## src/rtl/gpio_coeff_bank_pkg.sv

```systemverilog
// Shared register offsets, GPIO field positions and playback state type for the coefficient bank.
package gpio_regs_pkg;

    localparam logic [1:0] WR_OFS  = 2'd0;
    localparam logic [1:0] RD_OFS  = 2'd1;
    localparam logic [1:0] CLR_OFS = 2'd2;
    localparam logic [1:0] RPR_OFS = 2'd3;

    localparam int unsigned DATA_LSB = 0;
    localparam int unsigned DATA_MSB = 7;
    localparam int unsigned ADDR_LSB = 8;
    localparam int unsigned ADDR_MSB = 23;
    localparam int unsigned STB_BIT  = 31;

    typedef enum logic {IDLE, RUN} play_state_t;

endpackage

```

## src/rtl/gpio_coeff_bank_if.sv

```systemverilog
// GPIO register bus plus the per-channel DAC AXI-Stream outputs of the coefficient bank.
interface gpio_coeff_bank_if #(
    parameter int NUM_CH  = 3,
    parameter int TDATA_W = 256
);
    logic [31:0]               gpio_in;
    logic [31:0]               gpio_out_bus;
    logic [NUM_CH*TDATA_W-1:0] m_axis_tdata;
    logic [NUM_CH-1:0]         m_axis_tvalid;
    logic [NUM_CH-1:0]         m_axis_tready;
    logic                      busy;

    modport master (
        output gpio_in, m_axis_tready,
        input  gpio_out_bus, m_axis_tdata, m_axis_tvalid, busy
    );

    modport slave (
        input  gpio_in, m_axis_tready,
        output gpio_out_bus, m_axis_tdata, m_axis_tvalid, busy
    );
endinterface

```

## src/rtl/gpio_coeff_bank_channel.sv

```systemverilog
// One coefficient channel: word memory, load/readback pointers and the AXIS beat sequencer.
module coeff_channel #(
    parameter  int DEPTH   = 16,
    parameter  int WORD_W  = 16,
    parameter  int TDATA_W = 256,
    localparam int AW      = $clog2(DEPTH),
    localparam int LW      = AW + 1
) (
    input  logic               clk,
    input  logic               rst,
    input  logic               wr_byte,
    input  logic               rd_cmd,
    input  logic               clr,
    input  logic               rpr,
    input  logic               start,
    input  logic [7:0]         data,
    input  logic               tready,
    output logic [WORD_W-1:0]  rd_word,
    output logic [LW-1:0]      len,
    output logic               phase,
    output logic               ovf,
    output logic               tvalid,
    output logic               done_next,
    output logic [TDATA_W-1:0] tdata
);
    logic [WORD_W-1:0] mem [DEPTH];
    logic [AW-1:0]     wr_ptr, rd_ptr, beat_k, play_addr;
    logic [LW-1:0]     plen;
    logic [7:0]        hi;
    logic [WORD_W-1:0] beat;
    logic              pend, fire, last;

    assign fire      = tvalid & tready;
    assign last      = ({1'b0, beat_k} == plen - 1'b1);
    // Look one word ahead on a handshake so the next beat is ready the following cycle.
    assign play_addr = fire ? beat_k + 1'b1 : beat_k;
    assign done_next = (!tvalid && !pend) || (fire && last);
    assign tdata     = {(TDATA_W/WORD_W){beat}};

    always_ff @(posedge clk) begin
        if (wr_byte && phase)
            mem[wr_ptr] <= WORD_W'({hi, data});
    end

    always_ff @(posedge clk or negedge rst) begin
        if (!rst) begin
            wr_ptr  <= '0;
            rd_ptr  <= '0;
            len     <= '0;
            phase   <= 1'b0;
            ovf     <= 1'b0;
            hi      <= '0;
            rd_word <= '0;
            beat    <= '0;
            beat_k  <= '0;
            plen    <= '0;
            pend    <= 1'b0;
            tvalid  <= 1'b0;
        end else begin
            beat <= mem[play_addr];
            if (clr) begin
                wr_ptr <= '0;
                rd_ptr <= '0;
                len    <= '0;
                phase  <= 1'b0;
                ovf    <= 1'b0;
            end else begin
                if (wr_byte) begin
                    if (!phase) begin
                        hi    <= data;
                        phase <= 1'b1;
                    end else begin
                        phase  <= 1'b0;
                        wr_ptr <= wr_ptr + 1'b1;
                        if (wr_ptr == AW'(DEPTH - 1))
                            ovf <= 1'b1;
                        if (len != LW'(DEPTH))
                            len <= len + 1'b1;
                    end
                end
                if (rd_cmd) begin
                    rd_word <= mem[rd_ptr];
                    rd_ptr  <= rd_ptr + 1'b1;
                end else if (rpr) begin
                    rd_ptr <= '0;
                end
            end
            // A restart on the final handshake must not leave the old last beat valid.
            if (start) begin
                plen   <= len;
                beat_k <= '0;
                pend   <= (len != '0);
                tvalid <= 1'b0;
            end else if (pend) begin
                pend   <= 1'b0;
                tvalid <= 1'b1;
            end else if (fire) begin
                if (last)
                    tvalid <= 1'b0;
                else
                    beat_k <= beat_k + 1'b1;
            end
        end
    end
endmodule

```

## src/rtl/gpio_coeff_bank.sv

```systemverilog
// NUM_CH-channel coefficient store loaded over the GPIO strobe bus and replayed onto AXIS.
//  state | meaning
//  IDLE  | commands accepted, no channel streaming
//  RUN   | at least one channel streaming; WRITE/CLEAR/PLAY ignored
module gpio_coeff_bank
    import gpio_regs_pkg::*;
#(
    parameter int          NUM_CH    = 3,
    parameter int          DEPTH     = 16,
    parameter int          WORD_W    = 16,
    parameter int          TDATA_W   = 256,
    parameter logic [15:0] BASE_ADDR = 16'h0
) (
    input  logic             clk,
    input  logic             rst,
    gpio_coeff_bank_if.slave bus
);
    localparam int          LW       = $clog2(DEPTH) + 1;
    localparam int          CW       = (NUM_CH > 1) ? $clog2(NUM_CH) : 1;
    localparam logic [15:0] PLAY_OFS = 16'(NUM_CH * 4);

    logic                             s1, s2, s3, stb_edge;
    logic [15:0]                      addr, off;
    logic [7:0]                       data;
    logic [CW-1:0]                    ch, rd_sel, last_ch;
    logic [1:0]                       kofs;
    logic                             hit_ch, hit_play, run_eff, all_done, any_len, start;
    logic                             rd_pend, busy;
    logic [NUM_CH-1:0]                wr_byte, rd_cmd, clr, rpr, phase, ovf, done_next, tvalid;
    logic [NUM_CH-1:0][TDATA_W-1:0]   tdata;
    logic [NUM_CH-1:0][WORD_W-1:0]    rd_word;
    logic [NUM_CH-1:0][LW-1:0]        len;
    logic [7:0]                       ovf8;
    logic [31:0]                      out_bus;
    logic                             unused_bits;
    play_state_t                      state;

    assign unused_bits = ^bus.gpio_in[30:24];

    always_ff @(posedge clk or negedge rst) begin
        if (!rst) begin
            s1 <= 1'b0;
            s2 <= 1'b0;
            s3 <= 1'b0;
        end else begin
            s1 <= bus.gpio_in[STB_BIT];
            s2 <= s1;
            s3 <= s2;
        end
    end

    assign stb_edge = s2 & ~s3;
    assign addr     = bus.gpio_in[ADDR_MSB:ADDR_LSB];
    assign data     = bus.gpio_in[DATA_MSB:DATA_LSB];
    assign off      = addr - BASE_ADDR;
    assign ch       = off[CW+1:2];
    assign kofs     = off[1:0];
    assign hit_ch   = stb_edge && (off < PLAY_OFS);
    assign hit_play = stb_edge && (off == PLAY_OFS);
    assign all_done = &done_next;
    // A strobe landing on the final handshake sees the post-handshake (idle) state.
    assign run_eff  = (state == RUN) && !all_done;
    assign start    = hit_play && !run_eff;

    always_comb begin
        any_len = 1'b0;
        wr_byte = '0;
        rd_cmd  = '0;
        clr     = '0;
        rpr     = '0;
        for (int c = 0; c < NUM_CH; c++) begin
            any_len    = any_len | (len[c] != '0);
            wr_byte[c] = hit_ch && (ch == CW'(c)) && (kofs == WR_OFS) && !run_eff;
            rd_cmd[c]  = hit_ch && (ch == CW'(c)) && (kofs == RD_OFS);
            clr[c]     = hit_ch && (ch == CW'(c)) && (kofs == CLR_OFS) && !run_eff;
            rpr[c]     = hit_ch && (ch == CW'(c)) && (kofs == RPR_OFS);
        end
    end

    for (genvar g = 0; g < NUM_CH; g++) begin : g_ch
        coeff_channel #(
            .DEPTH   (DEPTH),
            .WORD_W  (WORD_W),
            .TDATA_W (TDATA_W)
        ) u_ch (
            .clk       (clk),
            .rst       (rst),
            .wr_byte   (wr_byte[g]),
            .rd_cmd    (rd_cmd[g]),
            .clr       (clr[g]),
            .rpr       (rpr[g]),
            .start     (start),
            .data      (data),
            .tready    (bus.m_axis_tready[g]),
            .rd_word   (rd_word[g]),
            .len       (len[g]),
            .phase     (phase[g]),
            .ovf       (ovf[g]),
            .tvalid    (tvalid[g]),
            .done_next (done_next[g]),
            .tdata     (tdata[g])
        );
    end

    for (genvar g = 0; g < 8; g++) begin : g_ovf
        if (g < NUM_CH) begin : g_on
            assign ovf8[g] = ovf[g];
        end else begin : g_off
            assign ovf8[g] = 1'b0;
        end
    end

    always_ff @(posedge clk or negedge rst) begin
        if (!rst) begin
            state <= IDLE;
            busy  <= 1'b0;
        end else begin
            case (state)
                IDLE: if (start && any_len) begin
                    state <= RUN;
                    busy  <= 1'b1;
                end
                RUN: if (start && any_len) begin
                    state <= RUN;
                    busy  <= 1'b1;
                end else if (all_done) begin
                    state <= IDLE;
                    busy  <= 1'b0;
                end
                default: begin
                    state <= IDLE;
                    busy  <= 1'b0;
                end
            endcase
        end
    end

    always_ff @(posedge clk or negedge rst) begin
        if (!rst) begin
            rd_pend <= 1'b0;
            rd_sel  <= '0;
            last_ch <= '0;
            out_bus <= '0;
        end else begin
            rd_pend <= |rd_cmd;
            if (hit_ch)
                last_ch <= ch;
            if (|rd_cmd)
                rd_sel <= ch;
            if (rd_pend)
                out_bus[15:0] <= 16'(rd_word[rd_sel]);
            out_bus[31:16] <= {6'b0, phase[last_ch], busy, ovf8};
        end
    end

    assign bus.gpio_out_bus  = out_bus;
    assign bus.m_axis_tdata  = tdata;
    assign bus.m_axis_tvalid = tvalid;
    assign bus.busy          = busy;
endmodule

```

## src/flat_wrapper.sv

```systemverilog
// flat-port wrapper written by rule: the top's interface ports become plain ports
module gpio_coeff_bank_flat import gpio_regs_pkg::*;
#(
    parameter int          NUM_CH    = 3,
    parameter int          DEPTH     = 16,
    parameter int          WORD_W    = 16,
    parameter int          TDATA_W   = 256,
    parameter logic [15:0] BASE_ADDR = 16'h0
)
  (clk, rst, bus_gpio_in, bus_m_axis_tready, bus_gpio_out_bus, bus_m_axis_tdata, bus_m_axis_tvalid, bus_busy);
  gpio_coeff_bank_if #(.NUM_CH(NUM_CH), .TDATA_W(TDATA_W)) bus_i ();
  input  logic clk;
  input  logic rst;
  input wire logic [$bits(bus_i.gpio_in)-1:0] bus_gpio_in;
  input wire logic [$bits(bus_i.m_axis_tready)-1:0] bus_m_axis_tready;
  output wire logic [$bits(bus_i.gpio_out_bus)-1:0] bus_gpio_out_bus;
  output wire logic [$bits(bus_i.m_axis_tdata)-1:0] bus_m_axis_tdata;
  output wire logic [$bits(bus_i.m_axis_tvalid)-1:0] bus_m_axis_tvalid;
  output wire logic [$bits(bus_i.busy)-1:0] bus_busy;
  assign bus_i.gpio_in = bus_gpio_in;
  assign bus_i.m_axis_tready = bus_m_axis_tready;
  assign bus_gpio_out_bus = bus_i.gpio_out_bus;
  assign bus_m_axis_tdata = bus_i.m_axis_tdata;
  assign bus_m_axis_tvalid = bus_i.m_axis_tvalid;
  assign bus_busy = bus_i.busy;
  gpio_coeff_bank #(.NUM_CH(NUM_CH), .DEPTH(DEPTH), .WORD_W(WORD_W), .TDATA_W(TDATA_W), .BASE_ADDR(BASE_ADDR)) u_core (.clk(clk), .rst(rst), .bus(bus_i));
endmodule
```

## config.mk

```make
export PLATFORM = asap7
export DESIGN_NAME = gpio_coeff_bank_flat
export DESIGN_NICKNAME = d
export VERILOG_FILES = /design/src/rtl/gpio_coeff_bank_pkg.sv /design/src/rtl/gpio_coeff_bank_if.sv /design/src/rtl/gpio_coeff_bank_channel.sv /design/src/rtl/gpio_coeff_bank.sv /design/src/flat_wrapper.sv
export SDC_FILE = /design/constraint.sdc
export NUM_CORES = 2
export LEC_CHECK = 0
export BUFFER_PORTS_ARGS = -buffer_cell BUFx3_ASAP7_75t_R
export CAP_MARGIN = 20
export CORE_UTILIZATION = 64
export CORNER = BC
export CTS_BUF_LIST = BUFx8_ASAP7_75t_R BUFx16f_ASAP7_75t_R
export DETAILED_ROUTE_END_ITERATION = 7
export PLACE_DENSITY_LB_ADDON = 0.12
export SLEW_MARGIN = 5
export SYNTH_ARGS = -nofsm -noshare
export SYNTH_HDL_FRONTEND = slang
export SYNTH_HIERARCHICAL = 1
export SYNTH_MINIMUM_KEEP_SIZE = 0
export SYNTH_SLANG_ARGS = --single-unit
```

## constraint.sdc

```tcl
# times in ps, capacitances in fF
create_clock -name clk -period 950 [get_ports clk]
set_input_delay 190 -clock clk [delete_from_list [all_inputs] [get_ports clk]]
set_output_delay 190 -clock clk [all_outputs]
set_load 1 [all_outputs]
```

======== Word level (Yosys, flattened, before mapping) ========
Memory sizes are Yosys's and may differ from the RTL's. A register that Yosys moved wholly into a read port is not among the register bits.
Cells that the tools add are included.
storage, ports and cells
  flip-flop bits (word level) ............. 133
  RAM bits ................................ 768
  bits of input ports ..................... 37
  output and inout port bits .............. 804
  memories ................................ 3
memories
  name                     words  bits a word  rd ports  clocked after Yosys merged registers in  wr ports  line                           RTL
  u_core.g_ch[0].u_ch.mem  16     16           2         2                                        1         gpio_coeff_bank_channel.sv:26  logic [WORD_W-1:0] mem [DEPTH];
  u_core.g_ch[1].u_ch.mem  16     16           2         2                                        1         gpio_coeff_bank_channel.sv:26
  u_core.g_ch[2].u_ch.mem  16     16           2         2                                        1         gpio_coeff_bank_channel.sv:26
operators by class
  add/subtract/negate cells ............... 15
  $lt $le $gt $ge ......................... 3
  eq/ne operators ......................... 23
  muxes and demuxes ....................... 99
  bitwise operators ....................... 14
  reductions and logical operators ........ 105
operator list
  kind                                                 number
  two-way mux 4 bit                                    33
  two-way mux 5 bit                                    12
  two-way mux 1 bit                                    49
  AND reduction 3 bit                                  13
  adder 4 x 1 -> 4 bit, second input constant          9
  logical AND 1 bit                                    35
  binary-select mux 16 bit (select 2 bit)              1
  nonzero test 2 bit                                   15
  nonzero test 3 bit                                   9
  AND reduction 2 bit                                  10
  == test 16 x 4 -> 1 bit, second input constant       1
  < comparator 16 x 4 -> 1 bit, second input constant  1
  two-way mux 16 bit                                   1
  adder 5 x 1 -> 5 bit, second input constant          3
  == test 4 x 5 -> 1 bit                               3
  != test 5 bit, second input constant                 3
  nonzero test 5 bit                                   3
  subtractor 5 x 1 -> 5 bit, second input constant     3
  zero test 1 bit                                      14
  != test 2 x 1 -> 1 bit, second input constant        7
  == test 4 bit, second input constant                 3
  inverter 1 bit                                       8
  == test 2 bit, second input constant                 3
  < comparator 2 x 3 -> 1 bit, second input constant   2
  9 further kinds                                      18

======== Depth between registers and ports, before layout ========
  depth after elaboration ................. 12
  depth in mapped cells ................... 18
  depth with buffers taken out ............ 16

======== By module ========
Netlist, hierarchy kept.
modules (own cells, without submodules)
  module                               instances  cells an instance  area an instance (um^2)
  coeff_channel (u_core.g_ch[1].u_ch)  1          2499               292.839
  coeff_channel (u_core.g_ch[0].u_ch)  1          2385               290.302
  coeff_channel (u_core.g_ch[2].u_ch)  1          2426               289.559
  gpio_coeff_bank                      1          206                26.929

======== Least setup slack after synthesis ========
OpenSTA, ideal clock, no wires.
  path kind ............................... input to register
  start ................................... in bus_m_axis_tready[0]
  end ..................................... reg u_core.g_ch[2].u_ch.ovf
  setup time .............................. 14.7 ps
  data arrival time ....................... 511.1 ps
  setup slack ............................. 424.2 ps
  cell stages on the path ................. 14
  buffers on the path ..................... 3
  path through ............................ BUFx2 -> AND2x4 -> BUFx2 -> AO22x1 -> AND3x1 -> NOR2x1 -> OR3x1 -> NOR2x1 -> INVx1 -> OR4x1 -> NOR2x1 -> AND2x2 -> BUFx2 -> OA21x2
between the ends
  longest elaborated chain between the ends .. 10
  elaborated cells between the ends (all ways) .. 14
  classes of those cells .................. 1 x mux; 1 x bitwise; 12 x reduce/logical
ends and longest elaborated chain
  what                                  line                           RTL
  from (decl)                           flat_wrapper.sv:15             input wire logic [$bits(bus_i.m_axis_tready)-1:0] bus_m_axis_tready;
  AND 1 bit                             gpio_coeff_bank_channel.sv:33  assign fire = tvalid & tready;
  logical AND 1 bit                     gpio_coeff_bank_channel.sv:37  assign done_next = (!tvalid && !pend) || (fire && last);
  logical OR 1 bit                      gpio_coeff_bank_channel.sv:37
  via u_core.done_next[0]               gpio_coeff_bank.sv:29          logic [NUM_CH-1:0] wr_byte, rd_cmd, clr, rpr, phase, ovf, done_next, tvalid;
  AND reduction 3 bit                   gpio_coeff_bank.sv:60          assign all_done = &done_next;
  zero test 1 bit                       gpio_coeff_bank.sv:62          assign run_eff = (state == RUN) && !all_done;
  logical AND 1 bit                     gpio_coeff_bank.sv:62
  zero test 1 bit                       gpio_coeff_bank.sv:73          wr_byte[c] = hit_ch && (ch == CW'(c)) && (kofs == WR_OFS) && !run_eff;
  logical AND 1 bit                     gpio_coeff_bank.sv:73
  via u_core.wr_byte[2]                 gpio_coeff_bank.sv:29
  nonzero test 2 bit (no source line)   n/a
  AND reduction 3 bit (no source line)  n/a
  to (signal assigned)                  gpio_coeff_bank_channel.sv:51  ovf <= 1'b0;
  to (signal assigned)                  gpio_coeff_bank_channel.sv:66  ovf <= 1'b0;
  to (signal assigned)                  gpio_coeff_bank_channel.sv:76  ovf <= 1'b1;
  to (decl)                             gpio_coeff_bank_channel.sv:21  output logic ovf,
The timed path passes the listed nets, and every way through them passes these cells.
A chain may end at the register's enable or synchronous reset.

======== Final worst setup path ========
  start ................................... reg u_core.g_ch[0].u_ch.beat_k[1]
  end ..................................... mem u_core.g_ch[1].u_ch.mem[7][2]
between the ends
  longest elaborated chain between the ends .. 11
ends and longest elaborated chain
  what                                     line                            RTL
  from (decl)                              gpio_coeff_bank_channel.sv:27   logic [AW-1:0] wr_ptr, rd_ptr, beat_k, play_addr;
  from (signal assigned)                   gpio_coeff_bank_channel.sv:101  beat_k <= beat_k + 1'b1;
  == test 4 x 5 -> 1 bit                   gpio_coeff_bank_channel.sv:34   assign last = ({1'b0, beat_k} == plen - 1'b1);
  logical AND 1 bit                        gpio_coeff_bank_channel.sv:37
  logical OR 1 bit                         gpio_coeff_bank_channel.sv:37
  via u_core.done_next[0]                  gpio_coeff_bank.sv:29
  AND reduction 3 bit                      gpio_coeff_bank.sv:60
  zero test 1 bit                          gpio_coeff_bank.sv:62
  logical AND 1 bit                        gpio_coeff_bank.sv:62
  zero test 1 bit                          gpio_coeff_bank.sv:73
  logical AND 1 bit                        gpio_coeff_bank.sv:73
  via u_core.wr_byte[1]                    gpio_coeff_bank.sv:29
  logical AND 1 bit                        gpio_coeff_bank_channel.sv:41   if (wr_byte && phase)
  two-way mux 1 bit                        gpio_coeff_bank_channel.sv:41
  two-way mux 1 bit (implied by the code)  gpio_coeff_bank_channel.sv:42   mem[wr_ptr] <= WORD_W'({hi, data});
  to (decl)                                gpio_coeff_bank_channel.sv:26
The timed path passes the listed nets, and every way through them passes these cells.

==> summary.md <==
| Metric | Value |
|---|---|
| Status | `finished, violations left` |
| Failing checks | `max-slew violations` |
| RR Endpoint | `u_core/g_ch[1].u_ch/mem[7][2]` |
| Wirelength, routed | `25,700 um` |
| Clock share of power | `18.7%` |
| Antenna Nets Post-Route | `0` |
| H-tree levels | `2` |
| Minimum clock period | `726 ps` |
| Post-synthesis cell type count | `53` |
| FP Rows | `138` |
| Synth Area per Inst | `0.120 um^2` |
| Gr ovfl total | `0` |
| Share of cells above drive strength 1 | `30.6%` |
| CP top delay family | `simple AND/OR/NAND/NOR gates` |
| Logic pwr share | `55.1%` |
| Slew HR | `-28.9%` |
| Async set or reset register ratio after synthesis | `23.0%` |
| Adder-Cell Fraction of Synth Area | `0%` |
| Crit path cell chain | `BUFx6f > INVx3 > OR3x1 > AO21x1 > AOI22x1 > AO22x1 > AND3x1 > NOR2x1 > OR3x1 > NOR2x1 > AND2x2 > AND3x1 > NAND2x1 > AND2x2 > AO21x1` |
| Clock buffer depth | `3` |
| Setup violations, final | `0` |
| Largest family of logic cells by synthesized area | `compound AO/OA/AOI/OAI gates` |
| Layout area overhead | `1.98%` |
| Core Util, Final | `65.8%` |
| Psw | `2360 uW` |
| Crit Path Max Fanout | `92` |
| Post_cts resized | `0` |
| Design Area, Final | `917 um^2` |
| Worst hold path type | `register to register` |
| Total Neg Setup Slack | `0 ps` |
| Worst Setup EP | `u_core/g_ch[1].u_ch/mem[7][2]` |
| Core area | `1390 um^2` |
| Worst VDD drop | `3960 uV` |
| Via count | `70,600` |
| Total power | `6310 uW` |
| Compound-Gate Fraction of Synth Area | `28.5%` |
| Number of diodes | `0` |
| WL M4 | `4770 um` |
| F_max | `1380 MHz` |
| DR pass1 iterations | `7` |
| Post-CTS Hold Fix Bufs | `0` |
| Slowest CP cell | `NAND2x1` |
| Slew @ Worst Pin | `412 ps` |
| XOR/XNOR Fraction of Synth Area | `0.616%` |
| Final HPWL DP | `16,300 um` |
| Largest net degree at the start of global routing | `122` |
| M2 Routed Length | `7900 um` |
| CP peak stage delay | `90 ps` |
| Vias in the first global route | `59,500` |
| WP data arrival | `804 ps` |
| Number of fillers in the final layout | `7,348` |
| Most used flip-flop cell after synthesis | `DFFHQNx1` |
| Simple-gate portion of the synthesized area | `22.2%` |
| Critical Path RT | `1028 ps` |
| Num CTS Buffers | `52` |
| Horiz. Die Dim | `39.5 um` |
| Reg clk slew, reported paths | `15 ps` |
| Post-synth top area share | `24.9%` |
| Placed cell area | `895 um^2` |
| CTS Sinks | `997` |
| Synth Cell Area | `900 um^2` |
| Internal | `3950 uW` |
| Boundary Pins | `841` |
| # port buffers | `822` |
| Critical path endpoint category | `register` |
| Seq/Total Area, Yosys | `34.5%` |
| Final Max Slew Viols | `84` |
| R2R cell count | `15` |
| Flop pwr share | `26.2%` |
| Post-synthesis register bit count | `997` |
| Routed wire per std cell | `3.33 um` |
| Setup Buffers After CTS | `0` |
| Bufs and invs on worst path | `2` |
| Yosys warnings | `36` |
| Sw frac | `37.4%` |
| Hold_ws | `29.7 ps` |
| All-Layer GR Usage | `18.6%` |
| Crit start category | `register` |
| RSZ-0062 raised after global routing | `no` |
| Clock latency on the worst-skew pair | `85 ps` |
| Synth top area cells | `DFFHQNx1 25%, BUFx2 11%, DFFASRHQNx1 9.6%` |
| Reg2reg start | `u_core/g_ch[0].u_ch/beat_k[1]` |
| Reg-to-reg slack, setup | `224 ps` |
| Cell taking the most area after synthesis | `DFFHQNx1` |
| Final GP Congestion | `0.608` |
| Drt drc | `0` |
| Lkg Pwr | `0.626 uW` |
| CTS tree | `done` |
| Starting density of the core | `64.5%` |
| Fin crit share | `76.5%` |
| Wire length on M3 | `12,100 um` |
| Uppermost layer routed | `M7` |
| Hold Crit Depth | `1` |
| Final Hold Vio Count | `0` |
| Critical path type | `register to register` |
| Clock root buffer | `BUFx8` |
| Max Cap Viol | `0` |
| Via density | `9.16` |
| Initial DRC count | `2,210` |
| Full die area | `1560 um^2` |
| First-pass GRT wire length | `36,200 um` |
| Clk_skew | `11.1 ps` |
| PD cells | `6880 nW/um^2` |
| Synthesized instance count | `7,516` |
| Critical path startpoint | `u_core/g_ch[0].u_ch/beat_k[1]` |
| Final-stage net count | `7,351` |
| Critical Path Stages | `15` |
| Die Y | `39.5 um` |
## per-stage QoR
step / cells / worst slack [ps]
floorplan: 7751 / 424
global placement: 7602 / 299
detailed placement: 7602 / 293
CTS: 7698 / 296
global route: 7702 / 232
finish: 7702 / 224
## cell families after synthesis
kind of cell,Yosys count
other,5
XOR/XNOR,34
AO/OA/AOI/OAI,2300
flip-flops,997
AND/OR/NAND/NOR,2250
buffers and inverters,1930
## per-layer routing
layer | vias up | track usage [%]
M3 | 7389 | 37.4
M4 | 769 | 7.50
M6 | 2 | 0
M5 | 15 | 3.81
M7 | - | 0.0460
M2 | 37900 | 42.2
M1 | 24500 | -
## sequential cells by signal (all words and copies together) (netlist names), 15 cells and up
register                  count
u_core/g_ch.u_ch/mem        768
u_core/g_ch.u_ch/plen        15
u_core/g_ch.u_ch/hi          24
u_core/g_ch.u_ch/rd_word     48
u_core/g_ch.u_ch/len         15
u_core/bus.gpio_out_bus      21
u_core/g_ch.u_ch/beat        48
## worst reg2reg max path: stages, from the launching register on
cell and delay (ps):
DFFASRHQNx1 44, BUFx6f 33, INVx3 127, OR3x1 48, AO21x1 19, AOI22x1 26
AO22x1 29, AND3x1 27, NOR2x1 16, OR3x1 32, NOR2x1 21, AND2x2 28
AND3x1 85, NAND2x1 117, AND2x2 53, AO21x1 16
## cells in the final DEF (no fill, tap or decap), types with 18 or more instances in the layout
cell type,n
AND2x2,272
AND3x1,594
AO21x1,732
AO221x1,133
AO22x1,20
AO31x2,18
AO32x1,62
AOI211x1,65
AOI21x1,328
BUFx16f,57
BUFx3,862
DFFASRHQNx1,229
DFFHQNx1,768
INVx1,554
NAND2x1,607
NOR2x1,275
OA211x2,477
OA21x2,313
OA22x2,30
OAI21x1,52
OAI22x1,30
OR2x2,75
OR3x1,323
OR4x1,46
TIEHIx1,229
XNOR2x2,22
## synth_stat cells (14+ instances only)
cell and instances:
BUFx2 1299, DFFHQNx1 768, AO21x1 732, NAND2x1 607, AND3x1 594, INVx1 545
OA211x2 477, AOI21x1 328, OR3x1 323, OA21x2 313, NOR2x1 275, AND2x2 272
DFFASRHQNx1 229, AO221x1 133, OR2x2 75, AOI211x1 65, AO32x1 62, OAI21x1 52
BUFx3 49, OR4x1 46, OA22x2 30, OAI22x1 30, XNOR2x2 22, AO22x1 20
AO31x2 18, BUFx6f 18, AND4x1 17, OA222x2 14
## worst min path at each step
stage,startpoint,end,slack [ps]
after floorplan,u_core/s1,u_core/s2,31
after global placement,u_core/g_ch[0].u_ch/ovf,u_core/bus.gpio_out_bus[16],34
after detailed placement,u_core/g_ch[0].u_ch/ovf,u_core/bus.gpio_out_bus[16],34
after CTS,u_core/g_ch[0].u_ch/ovf,u_core/bus.gpio_out_bus[16],29
after global routing,u_core/g_ch[0].u_ch/ovf,u_core/bus.gpio_out_bus[16],29
final,u_core/g_ch[0].u_ch/ovf,u_core/bus.gpio_out_bus[16],30
## power by group through the flow
stage	Sequential [uW]	Combinational [uW]	Clock, uW
finish	1660	3480	1180
global route	1660	3560	1210
CTS	1660	3410	1170
detailed placement	1710	3410	0
global placement	1710	3380	0
floorplan	1680	2700	0
## area by class of cell
class	instances	area, um^2	share of cell area (%)
clock buffer	63	19.0	2.08
clock inverter	33	2.23	0.243
inverter	560	24.9	2.71
multi-input combinational	4584	462	50.3
sequential	997	311	33.9
tap	346	10.1	1.10
tie	240	10.5	1.14
timing repair buffer	879	78.2	8.52
No activity file was read; power rests on OpenSTA's default activity.
